**src/rtl/pkt_bridge_fifo.sv**
```systemverilog
// Packet-aware FIFO: words are written into a pending region and become visible to the
// reader only on commit; abort (or a commit of a packet that overflowed) discards them.
module pkt_bridge_fifo #(
  parameter int unsigned DATA_WIDTH  = 8,
  parameter int unsigned ADDR_BITS   = 6,
  parameter int unsigned AFULL_LEVEL = 56
) (
  input  logic                  clk,
  input  logic                  n_rst,
  input  logic                  w_enable,
  input  logic [DATA_WIDTH-1:0] w_data,
  input  logic                  commit,
  input  logic                  abort,
  input  logic                  r_enable,
  input  logic                  clear_err,
  output logic [DATA_WIDTH-1:0] r_data,
  output logic                  empty,
  output logic                  full,
  output logic                  almost_full,
  output logic [ADDR_BITS:0]    count,
  output logic [ADDR_BITS:0]    pending,
  output logic                  overflow,
  output logic                  underflow,
  output logic                  drop
);

  localparam int unsigned DEPTH = 2 ** ADDR_BITS;

  typedef enum logic [1:0] {StIdle, StPkt, StPoison} state_e;

  logic [DATA_WIDTH-1:0] r_mem [DEPTH];
  logic [ADDR_BITS:0]    r_wr_ptr, r_cmt_ptr, r_rd_ptr;
  state_e                r_state;
  logic                  r_overflow, r_underflow, r_drop;
  logic [DATA_WIDTH-1:0] r_data_q;

  logic [ADDR_BITS:0]    w_total, w_wr_ptr_inc, w_wr_ptr_d, w_cmt_ptr_d;
  state_e                w_state_d;
  logic                  w_wr_ok, w_wr_drop, w_rd_ok, w_rd_unf;
  logic                  w_poisoned, w_discard, w_drop_d;

  assign w_total     = r_wr_ptr - r_rd_ptr;
  assign count       = r_cmt_ptr - r_rd_ptr;
  assign pending     = r_wr_ptr - r_cmt_ptr;
  assign empty       = (count == '0);
  assign full        = (w_total == (ADDR_BITS + 1)'(DEPTH));
  assign almost_full = (32'(w_total) >= AFULL_LEVEL);
  assign overflow    = r_overflow;
  assign underflow   = r_underflow;
  assign drop        = r_drop;
  assign r_data      = r_data_q;

  assign w_wr_ok      = w_enable & ~full;
  assign w_wr_drop    = w_enable & full;
  assign w_rd_ok      = r_enable & ~empty;
  assign w_rd_unf     = r_enable & empty;
  assign w_wr_ptr_inc = r_wr_ptr + {{ADDR_BITS{1'b0}}, w_wr_ok};

  // A write dropped this cycle poisons the packet before commit is evaluated.
  assign w_poisoned = (r_state == StPoison) | w_wr_drop;
  assign w_discard  = (abort & ((r_state != StIdle) | w_enable)) | (commit & w_poisoned);

  always_comb begin
    w_state_d   = r_state;
    w_wr_ptr_d  = w_wr_ptr_inc;
    w_cmt_ptr_d = r_cmt_ptr;
    w_drop_d    = 1'b0;
    if (w_discard) begin
      w_wr_ptr_d = r_cmt_ptr;
      w_state_d  = StIdle;
      w_drop_d   = 1'b1;
    end else if (commit) begin
      w_cmt_ptr_d = w_wr_ptr_inc;
      w_state_d   = StIdle;
    end else if (w_wr_drop) begin
      w_state_d = StPoison;
    end else if (w_wr_ok && r_state == StIdle) begin
      w_state_d = StPkt;
    end
  end

  always_ff @(posedge clk or negedge n_rst) begin
    if (!n_rst) begin
      r_wr_ptr    <= '0;
      r_cmt_ptr   <= '0;
      r_rd_ptr    <= '0;
      r_state     <= StIdle;
      r_overflow  <= 1'b0;
      r_underflow <= 1'b0;
      r_drop      <= 1'b0;
      r_data_q    <= '0;
    end else begin
      r_wr_ptr    <= w_wr_ptr_d;
      r_cmt_ptr   <= w_cmt_ptr_d;
      r_state     <= w_state_d;
      r_drop      <= w_drop_d;
      r_overflow  <= w_wr_drop | (r_overflow & ~clear_err);
      r_underflow <= w_rd_unf | (r_underflow & ~clear_err);
      if (w_rd_ok) begin
        r_data_q <= r_mem[r_rd_ptr[ADDR_BITS-1:0]];
        r_rd_ptr <= r_rd_ptr + 1'b1;
      end
    end
  end

  // Storage is not reset; pointers alone define what is valid.
  always_ff @(posedge clk) begin
    if (w_wr_ok) r_mem[r_wr_ptr[ADDR_BITS-1:0]] <= w_data;
  end

endmodule

```
**config.mk**
```make
export PLATFORM = ihp-sg13g2
export DESIGN_NAME = pkt_bridge_fifo
export DESIGN_NICKNAME = d
export VERILOG_FILES = /design/src/rtl/pkt_bridge_fifo.sv
export SDC_FILE = /design/constraint.sdc
export NUM_CORES = 1
export LEC_CHECK = 0
export BUFFER_PORTS_ARGS = -buffer_cell sg13g2_buf_2
export CORE_MARGIN = 22
export CORE_UTILIZATION = 50
export CTS_CLUSTER_DIAMETER = 120
export DETAILED_ROUTE_END_ITERATION = 8
export HOLD_SLACK_MARGIN = 0.08
export PLACE_DENSITY = 0.73
export SYNTH_ARGS = -nofsm -noshare
export SYNTH_HDL_FRONTEND = slang
export SYNTH_SLANG_ARGS = --single-unit
```
**constraint.sdc**
```tcl
create_clock -name clk -period 2.3 [get_ports clk]
set_input_delay 0.23 -clock clk [delete_from_list [all_inputs] [get_ports clk]]
set_output_delay 0.23 -clock clk [all_outputs]
set_load 0.01 [all_outputs]
```
Word-level counts from Yosys, hierarchy flattened. Memory sizes are Yosys's and may differ from the RTL's. A register that Yosys moved wholly into a read port is not among the register bits. Index checks and enable logic that the tools add are counted.

Register bits after elaboration: 26. Memory bits (read-only): 0. Input port bits: 15. Latch bits: 0. Memory bits (writable): 512. Memories kept: 1. Word-level logic and storage cells: 48.

Magnitude comparators: 1. Div/mod/pow operators: 0. Add/sub/neg operators: 5. Bitwise gates (word level): 17. Multipliers: 0. Shifts and indexed selects: 0. Muxes and demuxes: 8. Reduce and logical (&&, ||, !) cells: 7. Eq/ne operators: 2.

Memory list: r_mem (depth 64, bits a word 8, read ports 1, clocked after Yosys merged registers in 1, write ports 1, RTL line 31) `logic [DATA_WIDTH-1:0] r_mem [DEPTH];`.

Operator list (number): 7-bit subtractor (3); 1-bit bitwise AND (8); 2-bit 2-to-1 mux (4); 7-bit by 1-bit adder with 7-bit output (1); 7-bit by 1-bit adder with 7-bit output (second input constant) (1); 7-bit == test (second input constant) (1); 7-bit by 6-bit greater-or-equal comparator with 1-bit output (second input constant) (1); 7-bit zero test (1); 7-bit 2-to-1 mux (1); 1-bit OR (5); 1-bit NOT (4); 4-bit nonzero test (1); 1-bit 2-to-1 mux (3); 2-bit == test (second input constant) (1); 2-bit zero test (1); 2-bit AND reduction (1); 2-bit nonzero test (1); 1-bit logical AND (1); 1-bit zero test (1).

Depth between registers and ports, before layout.
Depth after elaboration: 9. Gate-level depth with buffers: 15.

Worst setup path after synthesis. No wires, ideal clock.

Kind: register to register. Start point: reg r_rd_ptr[0]. End point: mem r_mem[13][0]. Library setup time: 0.122 ns. Slack: 0.463 ns. Stages on the path, launching flop included: 16. Clock period less this slack: 1.837 ns. Path buffers: 6. Data arrival time: 1.715 ns. Data required time: 2.178 ns. Cells stage by stage: dfrbpq_1 > buf_16 > nor2b_2 > a221oi_1 > buf_4 > or2_2 > buf_8 > a221oi_1 > nor4_2 > buf_8 > nand2_2 > buf_16 > inv_16 > nor4_2 > buf_8 > mux2_1.

Longest elaborated chain between the ends: 6.

Ends and longest elaborated chain: from (decl) (RTL line 32) `logic [ADDR_BITS:0] r_wr_ptr, r_cmt_ptr, r_rd_ptr;`; from (signal assigned) (RTL line 101) `r_rd_ptr <= r_rd_ptr + 1'b1;`; 7-bit subtractor (RTL line 42) `assign w_total = r_wr_ptr - r_rd_ptr;`; 7-bit == test (RTL line 46) `assign full = (w_total == (ADDR_BITS + 1)'(DEPTH));`; named net full (RTL line 18) `output logic full,`; 1-bit NOT (RTL line 53) `assign w_wr_ok = w_enable & ~full;`; 1-bit bitwise AND (RTL line 53); 1-bit 2-to-1 mux (RTL line 108) `if (w_wr_ok) r_mem[r_wr_ptr[ADDR_BITS-1:0]] <= w_data;`; 1-bit 2-to-1 mux (not written as such) (RTL line 108); to (decl) (RTL line 31).

The timed path passes the listed nets, and every way through them passes these cells.

Worst setup path after layout.
Start point: reg r_rd_ptr[2]. End point: mem r_mem[36][1].

Longest elaborated chain between the ends: 6.

Ends and longest elaborated chain (RTL line): 7-bit subtractor (42); 7-bit == test (46); 1-bit NOT (53); 1-bit bitwise AND (53); 1-bit 2-to-1 mux (108); 1-bit 2-to-1 mux (not written as such) (108).

Every way passes these cells.

==> results_dict.tcl <==
set metrics [dict create \
    cap_violations 0 \
    tightest_slew_ns 0.6490 \
    grt_first_pass_wirelength_um 132200 \
    min_path_cells 3 \
    cp-startpoint "r_rd_ptr[2]" \
    wl_per_cell_um 35.38 \
    ys_seq_area_share_pct 54.29 \
    critPathMaxFanout 8 \
    clock_latency_ns 0.34 \
    synth-warning-count 1 \
    grt_setup_unrepaired "true" \
    endpoint "r_mem[36][1]" \
    n_tap_cell 0 \
    die_h_um 357.9 \
    r2r-start "r_rd_ptr[2]" \
    ys_ff_latch 546 \
    endpoint_kind "flop" \
    cellLeakagePower_uw 2.933 \
    fin_skew_ns 0.02440 \
    n_antenna_cell 0 \
    die_w_um 357.9 \
    clockBufferDepth 3 \
    synth_area_um2 49270 \
    vdd_drop_max_mv 7.721 \
    rows 82 \
    hold_slack_ns 0.1696 \
    io_pins 43 \
    critPathLaunchType "flop" \
    seq_area_um2 26750 \
    drt-pass1-iter-count 4 \
    nNetsFinal 2513 \
    grt_max_degree 17 \
    finalWirelength_um 88780 \
    finalHoldViolCount 0 \
    rrSetupSlack_ns 0.06 \
    cp.arrival_ns 2.45 \
    dp_hpwl_um 64820 \
    finalWorstPathRequiredPeriod_ns 2.243 \
    final_cell_area_um2 57220 \
    filler_cell_count 4530 \
    vias_per_cell 6.324 \
    drc 0 \
    rr_worst_depth 10 \
    cts_root_buffer "buf_16" \
    portBuffers 42 \
    tns_ns 0 \
    antenna_found_initial 0 \
    power_density_nw_per_um2 674.9 \
    hp-class "in -> reg" \
    ys.flop_type "dfrbpq_1" \
    grt_usage_pct 8.985 \
    drtAntennaViolNets 0 \
    dieArea_um2 128100 \
    mostFrequentLayoutCells "546 x dfrbpq_1, 537 x mux2_1, 512 x tiehi, 192 x buf_1, 168 x mux4_1" \
    num_vias 15870 \
    status "complete, but fails checks" \
    failed_checks "max-fanout violations" \
    initial_utilization_pct 50.71 \
    first_iter_violations 683 \
    syn_inst 1808 \
    htreeDepth 4 \
    rr_endpoint "r_mem[36][1]" \
    tritoncts.num_buffers 86 \
    final_common_cell "dfrbpq_1" \
    ys_types 38 \
    finalPower_uw 38620 \
    min_period_over_period_pct 97.50 \
    grt_pass1_vias 17080 \
    final-setup-viol-count 0 \
    multi_input_area_um2 19220 \
    areaGrowthSynthToFinish_pct 16.14 \
    crit_type "reg -> reg" \
    postLayoutCoreUtil_pct 58.90 \
    slew_violations 0 \
    drv_fanout 1 \
    worst_ep_required_time_ns 2.51 \
    drive_above_1_share_pct 9.645 \
    cts_sinks 546 \
    place_area_um2 51850 \
    core-area_um2 97150 \
    fmax_ghz 0.4459 \
    slew_headroom_pct 74.12 \
    cts_tree "done" \
    place_congestion 0.4773 \
    synth_area_per_cell_um2 27.25 \
    grt.overflow.total 0 \
    path_clk_slew_ns 0.03 \
]
[critical path: stages, from the launching register on]
cell and delay (ns):
dfrbpq_1 0.25, nor2b_1 0.14, or2_1 0.14, or2_2 0.16, a221oi_1 0.25, nor4_2 0.10, nand2_2 0.08, buf_8 0.11
buf_1 0.13, nand3_1 0.51, mux2_1 0.25
[layer usage]
metal | up-vias | share of wire (%) | global-route usage (%) | routed length, um
Metal1 | 8080 | - | - | -
Metal4 | 3 | 1.8 | 0.05290 | 1595
Metal2 | 7533 | 53 | 21.57 | 46900
Metal3 | 250 | 45 | 14.95 | 40250
Metal5 | - | 0.039 | 0 | 35
[synthesized netlist by cell type, types with 6 or more instances]
master / n / area share, %
nor3_1: 21 / 0.39
o21ai_1: 20 / 0.37
buf_16: 7 / 0.64
buf_2: 22 / 0.41
nand3_1: 64 / 1.2
a21o_1: 6 / 0.15
inv_1: 18 / 0.20
dfrbpq_1: 546 / 54
nand2_1: 30 / 0.44
a21oi_1: 23 / 0.42
xnor2_1: 25 / 0.74
buf_4: 25 / 0.74
nand4_1: 7 / 0.15
buf_1: 123 / 1.8
mux2_1: 537 / 20
mux4_1: 168 / 13
nor2b_1: 11 / 0.20
nand2b_1: 11 / 0.20
buf_8: 59 / 2.8
nor2_1: 24 / 0.35
xor2_1: 19 / 0.56
[metrics by stage]
| stage | std cells | setup WS (ns) |
|---|---|---|
| floorplan | 2319 | 0.4631 |
| global placement | 2341 | -0.1790 |
| detailed placement | 2341 | -0.2123 |
| CTS | 2484 | 0.0001481 |
| global route | 2509 | -0.04680 |
| finish | 2509 | 0.05739 |
[worst min path at each step]
stage	to	startpoint	slack (ns)
finish	overflow	clear_err	0.17
global route	r_mem[30][6]	w_data[6]	0.12
CTS	overflow	clear_err	0.12
detailed placement	r_state[1]	r_state[1]	0.29
global placement	r_state[1]	r_state[1]	0.28
floorplan	r_state[1]	r_state[1]	0.27
[cell families after synthesis]
logic type	share of synthesized area, %
xor+xnor	1.296
mux	32.77
other cells	0.01473
buf+inv	6.714
flops	54.29
compound gates	1.182
simple gates	3.731
[where the power goes]
part,switching (uW),internal (uW)
Combinational,4370,6410
Sequential,1230,17500
Clock,2970,6120
[state kept, by name, indices dropped and copies added, names as in the netlist]
name,flops
r_mem,512
r_data,8
r_cmt_ptr,7
r_rd_ptr,7
r_wr_ptr,7
r_state,2
drop,1
overflow,1
underflow,1
[final cells by class]
class                      instances  share of cell area (%)
clock buffer                      97                   7.690
clock inverter                     2                 0.03171
inverter                          20                  0.2505
multi-input combinational       1005                   33.58
sequential                       546                   46.75
tie                              512                   6.494
timing repair buffer             327                   5.204
[repair_timing]
action | CTS | global route
pin swaps | 4 | 2
resized for setup | 4 | 12
endpoints found under the hold margin | 7 | 13
hold buffers | 5 | 4
setup buffers | 39 | 21
endpoints found under the setup margin | 281 | 140
No activity file was read; power rests on OpenSTA's default activity.
